### config.mk
export PLATFORM = ihp-sg13g2
export DESIGN_NAME = fetch_sequencer
export DESIGN_NICKNAME = d
export VERILOG_FILES = /design/src/rtl/fetch_sequencer.sv
export SDC_FILE = /design/constraint.sdc
export NUM_CORES = 1
export LEC_CHECK = 0
export ABC_CLOCK_PERIOD_IN_PS = 5410
export BUFFER_PORTS_ARGS = -buffer_cell sg13g2_buf_2
export CORE_MARGIN = 35
export CORE_UTILIZATION = 40
export CTS_BUF_LIST = sg13g2_buf_8
export DETAILED_ROUTE_END_ITERATION = 12
export PLACE_DENSITY = 0.69
export SYNTH_ARGS = -nofsm -noshare
export SYNTH_HDL_FRONTEND = slang
export SYNTH_SLANG_ARGS = --single-unit
### constraint.sdc
create_clock -name clk -period 5.41 [get_ports clk]
set_input_delay 0.541 -clock clk [delete_from_list [all_inputs] [get_ports clk]]
set_output_delay 0.541 -clock clk [all_outputs]
set_load 0.05 [all_outputs]
### src/rtl/fetch_sequencer.sv
// fetch_sequencer: owns the program counter, addresses a combinational-read
// instruction memory and registers the fetched word for decode. Handles stall,
// jump/branch redirects, and an Exit/out-of-range drain-then-halt sequence.
//
// Ports:
//   clk, reset            - clock, synchronous active-high reset
//   Start                 - begin fetching at address 0 (IDLE and HALT only)
//   Stall                 - freeze PC and output register
//   Jump, Jump_Target     - unconditional redirect (highest priority)
//   Branch_Taken, Branch_Target - taken-branch redirect
//   Instruction, Exit     - same-cycle memory word and "undefined word" flag
//   Instruction_Add       - current PC (word address)
//   Fetched_Instruction   - registered instruction
//   Instr_Valid           - Fetched_Instruction is a real in-path instruction
//   State                 - IDLE=00, RUN=01, DRAIN=10, HALT=11
//   Halted                - State is HALT
//   Fault                 - sticky out-of-range PC/target flag
//   Retired_Count         - saturating count of valid loads
module fetch_sequencer #(
    parameter int unsigned MEM_DEPTH    = 32,
    parameter int unsigned DRAIN_CYCLES = 4
) (
    input  logic        clk,
    input  logic        reset,
    input  logic        Start,
    input  logic        Stall,
    input  logic        Jump,
    input  logic [31:0] Jump_Target,
    input  logic        Branch_Taken,
    input  logic [31:0] Branch_Target,
    input  logic [31:0] Instruction,
    input  logic        Exit,
    output logic [31:0] Instruction_Add,
    output logic [31:0] Fetched_Instruction,
    output logic        Instr_Valid,
    output logic [1:0]  State,
    output logic        Halted,
    output logic        Fault,
    output logic [31:0] Retired_Count
);

    typedef enum logic [1:0] {
        StIdle  = 2'b00,
        StRun   = 2'b01,
        StDrain = 2'b10,
        StHalt  = 2'b11
    } state_e;

    localparam logic [31:0] Depth     = 32'(MEM_DEPTH);
    localparam logic [31:0] DrainInit = 32'(DRAIN_CYCLES - 1);

    state_e      state_q, state_d;
    logic [31:0] pc_q, pc_d;
    logic [31:0] fetched_q, fetched_d;
    logic        valid_q, valid_d;
    logic        fault_q, fault_d;
    logic [31:0] retired_q, retired_d;
    logic [31:0] drain_q, drain_d;
    logic [31:0] pc_inc;
    logic [31:0] target;

    always_comb begin
        state_d   = state_q;
        pc_d      = pc_q;
        fetched_d = fetched_q;
        valid_d   = valid_q;
        fault_d   = fault_q;
        retired_d = retired_q;
        drain_d   = drain_q;
        pc_inc    = pc_q + 32'd1;
        target    = Jump ? Jump_Target : Branch_Target;

        case (state_q)
            StIdle: begin
                if (Start) begin
                    state_d = StRun;
                    pc_d    = '0;
                end
            end
            StRun: begin
                if (Jump || Branch_Taken) begin
                    // Word at the current PC is wrong-path; Exit is irrelevant here.
                    valid_d = 1'b0;
                    if (target >= Depth) begin
                        fault_d = 1'b1;
                        state_d = StDrain;
                        drain_d = DrainInit;
                    end else begin
                        pc_d = target;
                    end
                end else if (Exit) begin
                    valid_d = 1'b0;
                    state_d = StDrain;
                    drain_d = DrainInit;
                end else if (!Stall) begin
                    fetched_d = Instruction;
                    valid_d   = 1'b1;
                    if (retired_q != 32'hFFFF_FFFF) begin
                        retired_d = retired_q + 32'd1;
                    end
                    // Last word is still retired; PC stays on it while draining.
                    if (pc_inc == Depth) begin
                        fault_d = 1'b1;
                        state_d = StDrain;
                        drain_d = DrainInit;
                    end else begin
                        pc_d = pc_inc;
                    end
                end
            end
            StDrain: begin
                valid_d = 1'b0;
                if (drain_q == 32'd0) begin
                    state_d = StHalt;
                end else begin
                    drain_d = drain_q - 32'd1;
                end
            end
            StHalt: begin
                if (Start) begin
                    state_d   = StRun;
                    pc_d      = '0;
                    fault_d   = 1'b0;
                    retired_d = '0;
                end
            end
            default: state_d = StIdle;
        endcase
    end

    always_ff @(posedge clk) begin
        if (reset) begin
            state_q   <= StIdle;
            pc_q      <= '0;
            fetched_q <= '0;
            valid_q   <= 1'b0;
            fault_q   <= 1'b0;
            retired_q <= '0;
            drain_q   <= '0;
        end else begin
            state_q   <= state_d;
            pc_q      <= pc_d;
            fetched_q <= fetched_d;
            valid_q   <= valid_d;
            fault_q   <= fault_d;
            retired_q <= retired_d;
            drain_q   <= drain_d;
        end
    end

    assign Instruction_Add     = pc_q;
    assign Fetched_Instruction = fetched_q;
    assign Instr_Valid         = valid_q;
    assign State               = state_q;
    assign Halted              = (state_q == StHalt);
    assign Fault               = fault_q;
    assign Retired_Count       = retired_q;

endmodule

# Word-level counts from Yosys, hierarchy flattened
# Index checks and enable logic that the tools add are counted.
[totals]
reg_bits = 132
in_bits = 103
output_inout_bits = 101
word_cells = 88
[op_classes]
n_addsub = 3
magnitude_cmp = 1
eq_ne = 21
muxes = 39
bitwise_logic = 3
n_reduce_logical = 14
[op_table]
columns = ["operator", "count"]
rows = [
  ["2-to-1 mux 32 bit", 17],
  ["one-hot mux 32 bit (2 select lines)", 3],
  ["adder 32 x 1 -> 32 bit, second input constant", 2],
  ["equality test 32 x 6 -> 1 bit, second input constant", 1],
  [">= comparator 32 x 6 -> 1 bit, second input constant", 1],
  ["logical NOT 32 bit", 1],
  ["!= test 32 bit, second input constant", 1],
  ["subtractor 32 x 1 -> 32 bit, second input constant", 1],
  ["!= test 3 bit, second input constant", 6],
  ["AND reduction 6 bit", 3],
  ["2-to-1 mux 2 bit", 7],
  ["!= test 2 bit, second input constant", 7],
  ["AND reduction 5 bit", 2],
  ["2-to-1 mux 1 bit", 9],
  ["!= test 4 bit, second input constant", 2],
  ["one-hot mux 2 bit (3 select lines)", 1],
  ["nonzero test 2 bit", 3],
  ["equality test 2 bit, second input constant", 2],
  ["one-hot mux 1 bit (2 select lines)", 2],
  ["AND reduction 4 bit", 1],
  ["inverter 1 bit", 3],
  ["equality test 2 x 1 -> 1 bit, second input constant", 1],
  ["logical NOT 2 bit", 1],
  ["!= test 2 x 1 -> 1 bit, second input constant", 1],
  ["3 further kinds", 3],
]

# Longest topological paths before layout
# Gate-level depths: netlist (run 1).
[depth]
depth_word = 7
mapped_depth = 13
mapped_depth_nobuf = 7

# Least setup slack after synthesis (run 1)
# No wires, ideal clock.
[synth_path]
path_kind = "input to register"
startpoint = "in Branch_Taken"
endpoint = "reg retired_q[24], in the netlist Retired_Count[24]"
setup_time_ns = 0.139
arrival_ns = 1.834
t_required_ns = 5.271
slack_ns = 3.437
cell_stages = 10
path_buffers = 3
cell_sequence = "buf_2 -> or2_1 -> buf_2 -> nor3_2 -> nand2_1 -> buf_2 -> nor3_2 -> nor2b_1 -> nand3_1 -> a221oi_1"
[synth_via]
elab_chain_len = 3
[synth_rtl]
columns = ["item", "line", "source"]
rows = [
  ["start: declaration", "29", "input logic Branch_Taken,"],
  ["logical OR 1 bit", "81", "if (Jump || Branch_Taken) begin"],
  ["!= test 2 bit (no source line)", "n/a", ""],
  ["AND reduction 6 bit (no source line)", "n/a", ""],
  ["end signal: assignment", "146", "retired_q <= retired_d;"],
  ["end: declaration", "57", "logic [31:0] retired_q, retired_d;"],
]
# Every way passes these cells.
# A chain may end at the register's enable or synchronous reset.

# Final worst setup path (run 1)
[layout_path]
startpoint = "reg pc_q[8], in the netlist Instruction_Add[8]"
endpoint = "reg drain_q[8]"
[layout_via]
elab_chain_len = 4
[layout_rtl]
columns = ["item", "line", "source"]
rows = [
  ["start: declaration", "53", "logic [31:0] pc_q, pc_d;"],
  ["start signal: assignment", "142", "pc_q <= pc_d;"],
  ["adder 32 x 1 -> 32 bit", "70", "pc_inc = pc_q + 32'd1;"],
  ["equality test 32 x 6 -> 1 bit", "102", "if (pc_inc == Depth) begin"],
  ["!= test 4 bit (no source line)", "n/a", ""],
  ["AND reduction 5 bit (no source line)", "n/a", ""],
  ["end signal: assignment", "147", "drain_q <= drain_d;"],
  ["end: declaration", "58", "logic [31:0] drain_q, drain_d;"],
]
# Every way passes these cells.

==> qor.txt, run 1 <==
Status = complete, but fails checks
Failing checks = max-fanout violations
Maximum clock frequency = 367 MHz
Crit Path Category = flip-flop to flip-flop
Max-cap violations = 0
WL Metal2 = 21500 um
Final ANT Viol Nets = 0
Post-synthesis mux area share = 1.27%
Final Max Slew Viols = 0
Cell Count, Final, Fillers Out = 1489
Area contributors post-synth = dfrbpq_1 41%, nand2_1 7.8%, a21oi_1 6.2%
Fraction of the mapped netlist area in simple logic gates = 30.8%
Leak Pwr = 1.26 uW
Metal3 wire len = 22100 um
Routed via count = 9213
TritonCTS buffer count = 49
CTS tree = built
Clock Latency Late Sink = 0.31 ns
Site Rows = 51
Netlist Area Pre-Place = 15700 sq um
RSZ-0062 raised after global routing = false
Mean number of vias per cell = 6.19
Crit-path cells = nand4_1, nor4_2, nand3_1, a221oi_1, nand4_1, a21oi_2, buf_1, a221oi_1
Core Region = 38200 sq um
Most frequent cells after synthesis = 168 x nand2_1, 132 x dfrbpq_1, 108 x a21oi_1, 108 x o21ai_1, 91 x buf_1
Worst min path class = flip-flop to flip-flop
Number of global-route vias before repair = 9251
Postcts setup bufs = 0
Compound-Gate Fraction of Synth Area = 18.1%
Number of nets in the layout = 1590
Pins over their fanout limit = 1
Xor/xnor share of the synthesized area = 0.554%
Crit path DAT = 2.89 ns
Yosys warnings = 1
Syn avg cell area = 13.8 sq um
Input/output buffers = 203
Tap Count = 0
Layout area overhead = 22.8%
FF+latch count, synth = 132
# hold bufs at CTS = 0
CTS sink count = 132
Diodes inserted = 0
# fillers = 2334
Yosys cell types = 34
CTS Root Cell = buf_8
Finished Cell Area = 19300 sq um
Post-route minimum period = 2.73 ns
Total Die Area = 72000 sq um
Slowest-stage cell, CP = nand4_1
Metal4 WL post-DR = 1050 um
Starting Density = 41.2%
GR Layer Usage Metal4 = 0.00583%
Metal2 Track Usage GR = 18.0%
Startpoint Class = flip-flop
Primary FF master, synth = dfrbpq_1
Initial DRC Count = 643
Normalized max-slew margin = 79.6%
Synth Instances = 1137
Post-Route WL = 44700 um
Leading area contributor after synthesis = dfrbpq_1
H-tree levels = 5
Clock transition at path regs = 0.02 ns
Final hold violations = 0
Maximum root-to-sink buffer count = 3
Post-cts repair resize count = 0
Drt drc = 0
Largest family of logic cells by synthesized area = simple AND/OR/NAND/NOR gates
Top cell type's share of synthesized area = 41.1%
Max stage delay on crit path = 0.43 ns
Layout cell share with drive strength beyond 1 = 17.9%
GPL Wtd Cong = 0.599
Die X = 268 um
Most frequent cell after synthesis = nand2_1
Total global-route track usage = 7.92%
Die height = 268 um
Pin count of the biggest net entering global routing = 17
Inst Count DP = 1436
First-pass GRT wire length = 66500 um
Remaining Overflow, GRT = 0
WP data required = 5.58 ns
Crit path capture type = flip-flop
Peak VDD IR = 4.52 mV
Setup TNS = 0 ns
Crit Path Max Fanout = 8
PwrDens = 185 nW/um^2
Drt pass-1 iters = 5
DP Area = 18100 sq um
GRT busiest layer = Metal2
Seq/Total Area, Yosys = 41.1%
Metal3 Track Usage GR = 14.0%
Worst-Margin Slew = 0.510 ns
Drt wl/cell = 30.1 um
IO Pins = 204
Detail Placement HPWL = 36300 um
Initial antenna violation count = 0
Final Setup Violations = 0
Final worst path period share = 50.4%
Clk_skew = 0.00989 ns
[logic make-up after synthesis]
logic type | count (synthesis)
buf+inv | 171
other cells | 1
simple gates | 532
xor+xnor | 6
compound gates | 284
flops | 132
mux | 11
[critical path: cells and delay by family, from the launching register on]
kind,cells,cell delay (ns)
flip-flops,1,0.23
AO/OA/AOI/OAI,3,0.81
buffers and inverters,1,0.26
AND/OR/NAND/NOR,4,1.29
[registers in the layout, summed over array words and instances, names as in the netlist]
register and cells:
Fetched_Instruction 32, Instruction_Add 32, Retired_Count 32, drain_q 32, State 2, Fault 1, Instr_Valid 1
[cell type report]
cell class                 count  area (sq um)  share of cell area, %
sequential                   132          6470                   33.5
clock inverter                 4          21.8                  0.113
timing repair buffer         287          2450                   12.7
inverter                      52           283                   1.47
tie                          132           958                   4.96
clock buffer                  49          1160                   5.98
multi-input combinational    833          7980                   41.3
[cells in the final DEF, fill, tap and decap left out]
cell      synthesis  layout
nor4_2            3       3
nand2b_1         21      21
buf_1            91      84
a221oi_1         28      28
nand3_1          34      34
nand3b_1          8       8
and3_1           11      11
nor4_1           30      30
xnor2_1           2       2
a21oi_1         108     108
o21ai_1         108     108
nand4_1          56      56
nand2_1         168     168
nor2_1           58      58
nor2b_1          18      18
and2_1           19      19
inv_1            52      56
or3_1             3       3
xor2_1            4       4
buf_8             4      49
dfrbpq_1        132     132
buf_2            19     203
tiehi             1     132
a21oi_2           7       7
nor3_1           64      64
nor3_2            3       3
nor2_2            1       1
a21o_1           13      13
mux2_1           11      11
a22oi_1          20      20
or2_1            12      12
or4_1             5       5
and4_1           18      18
[path summary, 6_finish.rpt]
kind	start	end	slack, ns	depth (start not counted)
worst max-delay path	Instruction_Add[8]	drain_q[8]	2.68	8
worst max register to register	Instruction_Add[8]	drain_q[8]	2.68	8
worst min-delay path	drain_q[31]	drain_q[31]	0.28	2
worst min register to register	drain_q[31]	drain_q[31]	0.28	2
[routing by layer]
metal	vias to the layer above	share of wire, %
Metal3	237	49
Metal2	4289	48
Metal5	-	0.051
Metal1	4683	-
Metal4	4	2.3
[metrics by stage]
stage / util, % / hold WS (ns) / setup WS [ns] / total power [uW]
detailed placement: 47.5 / 0.275 / 2.70 / 2560
global placement: 47.5 / 0.271 / 2.85 / 2550
floorplan: - / 0.249 / 3.44 / 2340
CTS: 50.5 / 0.282 / 2.71 / 3560
finish: 50.5 / 0.278 / 2.68 / 3570
global route: 50.5 / 0.288 / 2.43 / 3730
[power by group]
group | total [uW] | internal [uW] | switching, uW
logic | 1020 | 326 | 696
clock network | 998 | 664 | 334
registers | 1550 | 1470 | 75.5
Power figures use the tool's default switching activity.
==> run 2: changes to the inputs <==
--- a/config.mk
+++ b/config.mk
@@ -5,13 +5,13 @@
 export SDC_FILE = /design/constraint.sdc
 export NUM_CORES = 1
 export LEC_CHECK = 0
-export ABC_CLOCK_PERIOD_IN_PS = 5410
+export ABC_CLOCK_PERIOD_IN_PS = 2400
 export BUFFER_PORTS_ARGS = -buffer_cell sg13g2_buf_2
 export CORE_MARGIN = 35
 export CORE_UTILIZATION = 40
 export CTS_BUF_LIST = sg13g2_buf_8
 export DETAILED_ROUTE_END_ITERATION = 12
-export PLACE_DENSITY = 0.69
+export PLACE_DENSITY = 0.71
 export SYNTH_ARGS = -nofsm -noshare
 export SYNTH_HDL_FRONTEND = slang
 export SYNTH_SLANG_ARGS = --single-unit
==> constraint.sdc (replaced) <==
create_clock -name clk -period 2.4 [get_ports clk]
set_input_delay 0.24 -clock clk [delete_from_list [all_inputs] [get_ports clk]]
set_output_delay 0.24 -clock clk [all_outputs]
set_load 0.05 [all_outputs]
==> qor.txt, run 2 (synthesis gave the netlist of run 1 again) <==
Status = complete, but fails checks
Normalized max-slew margin = 78.2% (-1.4 points)
Worst R2R Start = Instruction_Add[1]
Detail Placement HPWL = 36200 um (-0.12%)
Commonest cells after routing, fill and taps aside = 209 x buf_2, 168 x nand2_1, 132 x dfrbpq_1, 132 x tiehi
Startpoint Class = flip-flop
Post-route minimum period = 2.23 ns (-0.502 ns)
Dpl ws = 0.0225 ns (-2.68 ns)
WP data required = 2.56 ns (-3.02 ns)
Crit path capture type = flip-flop
GR Layer Usage Metal4 = 0% (-0.0058 points)
Crit path launch = Instruction_Add[1]
First-pass GRT wire length = 66300 um (-0.36%)
Hold Path Origin = Instruction[28]
Starting Density = 41.2% (unchanged)
GPL Wtd Cong = 0.602 (+0.48%)
Tap Count = 0 (unchanged)
IO Pins = 204 (unchanged)
Maximum root-to-sink buffer count = 3 (unchanged)
Remaining Overflow, GRT = 0 (unchanged)
CTS tree = built
Initial antenna violation count = 0 (unchanged)
Leak Pwr = 1.26 uW (about the same)
Drt pass-1 iters = 5 (unchanged)
PwrDens = 416 nW/um^2 (+130%)
Metal2 Track Usage GR = 18.5% (+0.49 points)
TritonCTS buffer count = 49 (unchanged)
Mean number of vias per cell = 6.28 (+1.4%)
Clock Latency Late Sink = 0.31 ns (about the same)
Commonest non-fill, non-tap cell in the layout = buf_2
Layout cell share with drive strength beyond 1 = 18.3% (+0.40 points)
Final Max Slew Viols = 0 (unchanged)
Clock transition at path regs = 0.02 ns (about the same)
Setup TNS = 0 ns (unchanged)
Die height = 268 um (unchanged)
H-tree levels = 5 (unchanged)
Post-cts repair resize count = 0 (unchanged)
Initial DRC Count = 582 (-9.5%)
Pin count of the biggest net entering global routing = 17 (unchanged)
Number of global-route vias before repair = 9244 (-0.076%)
CTS Root Cell = buf_8
Post-Route WL = 44600 um (-0.38%)
Cell Count, Final, Fillers Out = 1506 (+1.1%)
Pins over their fanout limit = 1 (unchanged)
Clk_skew = 0.0107 ns (+0.000853 ns)
Layout area overhead = 23.9%
CTS sink count = 132 (unchanged)
Final hold violations = 0 (unchanged)
Max-cap violations = 0 (unchanged)
Drt drc = 0 (unchanged)
Site Rows = 51 (unchanged)
Inst Count DP = 1452 (+1.1%)
Crit path DAT = 2.39 ns (-0.50 ns)
Worst min path class = input pin to flip-flop
Total global-route track usage = 7.86% (-0.065 points)
Diodes inserted = 0 (unchanged)
Drt wl/cell = 29.6 um (-1.5%)
RSZ-0062 raised after global routing = false
GRT busiest layer = Metal2
Number of nets in the layout = 1607 (+1.1%)
Final worst path period share = 92.7% (+42 points)
Power consumption = 8120 uW (+130%)
Total Die Area = 72000 sq um (unchanged)
Final Setup Violations = 0 (unchanged)
Die X = 268 um (unchanged)
Failing checks = max-fanout violations
Crit Path Max Fanout = 8 (unchanged)
Routed via count = 9451 (+2.6%)
Maximum clock frequency = 449 MHz (+23%)
Worst-Margin Slew = 0.546 ns (+0.0352 ns)
Metal3 Track Usage GR = 13.4% (-0.62 points)
Final ANT Viol Nets = 0 (unchanged)
Core Region = 38200 sq um (unchanged)
Setup ws final = 0.174 ns (-2.51 ns)
Peak VDD IR = 16.3 mV (+260%)
Crit Path Category = flip-flop to flip-flop
Input/output buffers = 203 (unchanged)
## run 2: changes by cell type in the layout (fill, tap and decap cells not counted)
cell / change
buf_2: +6
buf_1: +8
buf_4: +1
buf_8: +2
## run 2: worst paths after layout
kind	endpoint	slack (ns)	cells past startpoint
max	drain_q[22]	0.17	10
min	Fetched_Instruction[28]	0.10	3
max reg2reg	drain_q[22]	0.17	10
min reg2reg	drain_q[31]	0.29	2
## run 2: area by class of cell
class / instances / area [sq um]
clock buffer: 49 / 1160
clock inverter: 4 / 21.8
fill: 2279 / 18700
inverter: 52 / 283
multi-input combinational: 833 / 7980
sequential: 132 / 6470
tie: 132 / 958
timing repair buffer: 304 / 2630
## run 2: worst max-delay path, stage by stage (launching register included)
cell and delay (ns):
dfrbpq_1 0.25, and4_1 0.27, and4_1 0.26, nand3_1 0.16, a221oi_1 0.18, buf_2 0.14
nand4_1 0.18, a21oi_2 0.20, buf_2 0.14, buf_1 0.19, a221oi_1 0.12
## run 2: stage by stage
step	cell area, sq um	hold slack [ns]	utilization [%]
floorplan	16700	0.249	-
global placement	18300	0.270	47.9
detailed placement	18300	0.274	47.9
CTS	19500	0.0738	51.0
global route	19500	0.0637	51.0
finish	19500	0.105	51.0
## run 2: report_power, final
| part | internal [uW] | switching (uW) |
|---|---|---|
| sequential | 3320 | 171 |
| combinational | 817 | 1570 |
| clock | 1500 | 747 |
| total | 5630 | 2490 |
## run 2: timing repair
item                       CTS  global route
setup endpoints to repair    0            16
hold buffers                 0             0
setup buffers                0             1
## run 2: per-layer routing
layer / wire length (um) / vias to the layer above
Metal1: - / 4731
Metal2: 21500 / 4401
Metal3: 21200 / 312
Metal4: 1800 / 7
Metal5: 36 / -
==> run 3: changes to the inputs <==
--- a/config.mk
+++ b/config.mk
@@ -8,10 +8,11 @@
 export ABC_CLOCK_PERIOD_IN_PS = 2400
 export BUFFER_PORTS_ARGS = -buffer_cell sg13g2_buf_2
 export CORE_MARGIN = 35
-export CORE_UTILIZATION = 40
-export CTS_BUF_LIST = sg13g2_buf_8
+export CORE_UTILIZATION = 45
+export CTS_BUF_LIST = sg13g2_buf_2
 export DETAILED_ROUTE_END_ITERATION = 12
-export PLACE_DENSITY = 0.71
+export PLACE_DENSITY = 0.78
+export REMOVE_ABC_BUFFERS = 1
 export SYNTH_ARGS = -nofsm -noshare
 export SYNTH_HDL_FRONTEND = slang
 export SYNTH_SLANG_ARGS = --single-unit
==> qor.txt, run 3 (synthesis gave the netlist of run 1 again) <==
WP data required = 2.69 ns (+0.13 ns)
Maximum root-to-sink buffer count = 3 (unchanged)
Worst-Margin Slew = 0.468 ns (-0.0774 ns)
GRT busiest layer = Metal2
Final worst path period share = 89.2% (-3.6 points)
Final hold slack = 0.0842 ns (-0.0207 ns)
RSZ-0062 raised after global routing = false
Cell Count, Final, Fillers Out = 1546 (+2.7%)
Total Die Area = 66000 sq um (-8.3%)
Initial antenna violation count = 1 (+1)
FF-to-FF setup slack = 0.26 ns (+0.09 ns)
Setup TNS = 0 ns (unchanged)
TritonCTS buffer count = 49 (unchanged)
Crit path launch = Instruction_Add[13]
Total global-route track usage = 8.99% (+1.1 points)
Status = complete, but fails checks
Drt drc = 0 (unchanged)
PwrDens = 356 nW/um^2 (-15%)
# fillers = 1892 (-17%)
Failing checks = max-fanout violations
Normalized max-slew margin = 81.3% (+3.1 points)
Post-route minimum period = 2.14 ns (-0.0861 ns)
Pin count of the biggest net entering global routing = 17 (unchanged)
Detail Placement HPWL = 35600 um (-1.6%)
CTS sink count = 132 (unchanged)
Leak Pwr = 0.991 uW (-21%)
Crit Path Category = flip-flop to flip-flop
Startpoint Class = flip-flop
Layout area overhead = 23.1%
Sequential Area = 6470 sq um (unchanged)
Crit Path Max Fanout = 8 (unchanged)
Metal3 Track Usage GR = 13.6% (+0.25 points)
Die height = 257 um (-4.2%)
Power consumption = 6900 uW (-15%)
Worst min path class = input pin to flip-flop
Final ANT Viol Nets = 0 (unchanged)
Clock transition at path regs = 0.07 ns (+0.05 ns)
Core Region = 33900 sq um (-11%)
Post-Route WL = 45900 um (+3.0%)
First-pass GRT wire length = 68100 um (+2.7%)
Site Rows = 48 (-5.9%)
Mean number of vias per cell = 6.45 (+2.9%)
Dpl ws = 0.207 ns (+0.185 ns)
R2R depth = 10 (unchanged)
Drt wl/cell = 29.7 um (+0.30%)
CTS Root Cell = buf_2
H-tree levels = 5 (unchanged)
Maximum clock frequency = 467 MHz (+4.0%)
Pins over their fanout limit = 1 (unchanged)
Worst R2R End = Instruction_Add[14]
Worst R2R Start = Instruction_Add[13]
Final hold violations = 0 (unchanged)
Tap Count = 0 (unchanged)
Max-cap violations = 0 (unchanged)
Die X = 257 um (-4.2%)
Post-cts repair resize count = 0 (unchanged)
Routed via count = 9979 (+5.6%)
Starting Density = 46.4% (+5.3 points)
Commonest non-fill, non-tap cell in the layout = buf_2
Input/output buffers = 203 (unchanged)
GPL Wtd Cong = 0.586 (-2.7%)
Clock Latency Late Sink = 0.43 ns (+0.12 ns)
Final Max Slew Viols = 0 (unchanged)
Layout cell share with drive strength beyond 1 = 17.8% (-0.47 points)
GR Layer Usage Metal4 = 0.195% (+0.19 points)
CTS tree = built
Peak VDD IR = 7.12 mV (-56%)
Number of global-route vias before repair = 9416 (+1.9%)
Worst Setup EP = Instruction_Add[14]
Setup ws final = 0.260 ns (+0.0861 ns)
Crit path DAT = 2.43 ns (+0.04 ns)
Clk_skew = 0.0186 ns (+0.00783 ns)
Crit path capture type = flip-flop
Hold Path Origin = Jump_Target[25]
Remaining Overflow, GRT = 0 (unchanged)
Number of nets in the layout = 1647 (+2.5%)
Final Setup Violations = 0 (unchanged)
Diodes inserted = 0 (unchanged)
Metal2 Track Usage GR = 23.1% (+4.6 points)
IO Pins = 204 (unchanged)
Commonest cells after routing, fill and taps aside = 258 x buf_2, 168 x nand2_1, 132 x dfrbpq_1, 132 x tiehi
Area occupied by multi-input gates = 7980 sq um (unchanged)
Initial DRC Count = 894 (+54%)
Inst Count DP = 1457 (+0.34%)
Drt pass-1 iters = 5 (unchanged)
run 3: what timing repair did:
item,4_1_cts,5_1_grt
endpoints found under the setup margin,0,30
setup buffers,0,2
endpoints found under the hold margin,32,2
hold buffers,32,2
run 3: power breakdown:
part | internal [uW] | switching [uW] | total [uW]
registers | 3290 | 168 | 3460
logic | 846 | 1600 | 2450
clock network | 406 | 582 | 988
total | 4540 | 2350 | 6900
run 3: layer usage:
layer   wire [um]  vias up  share of wire, %
Metal1          -     4799                 -
Metal2      23300     4651                51
Metal3      19400      512                42
Metal4       3140       17               6.8
Metal5         79        -              0.17
run 3: worst min path at each step:
| stage | to | slack [ns] | cells past startpoint |
|---|---|---|---|
| 2_1_floorplan | drain_q[31] | 0.25 | 2 |
| 3_3_place_gp | drain_q[31] | 0.26 | 2 |
| 3_5_place_dp | drain_q[31] | 0.28 | 2 |
| 4_1_cts | drain_q[29] | 0.007 | 2 |
| 5_1_grt | Instruction_Add[24] | 0.01 | 3 |
| 6_report | Instruction_Add[25] | 0.08 | 5 |
run 3: metrics by stage:
step                      cell area (sq um)  utilization, %
after floorplan                       15700               -
after global placement                18300            54.1
after detailed placement              18300            54.1
after CTS                             19300            57.0
after global routing                  19400            57.2
final                                 19400            57.2
run 3: layout make-up:
class / count / area share [%]
Multi-Input combinational cell: 833 / 41.2
Clock inverter: 4 / 0.112
Sequential cell: 132 / 33.4
Timing Repair Buffer: 344 / 16.6
Clock buffer: 49 / 2.29
Inverter: 52 / 1.46
Tie cell: 132 / 4.94
run 3: worst max-delay path, stage by stage (launching register included):
cell and delay, ns:
dfrbpq_1 0.28, nand4_1 0.26, nor4_2 0.27, nand3_1 0.20, a221oi_1 0.17, buf_2 0.13, buf_1 0.08, and3_1 0.21
buf_1 0.20, nor3_1 0.09, o21ai_1 0.11
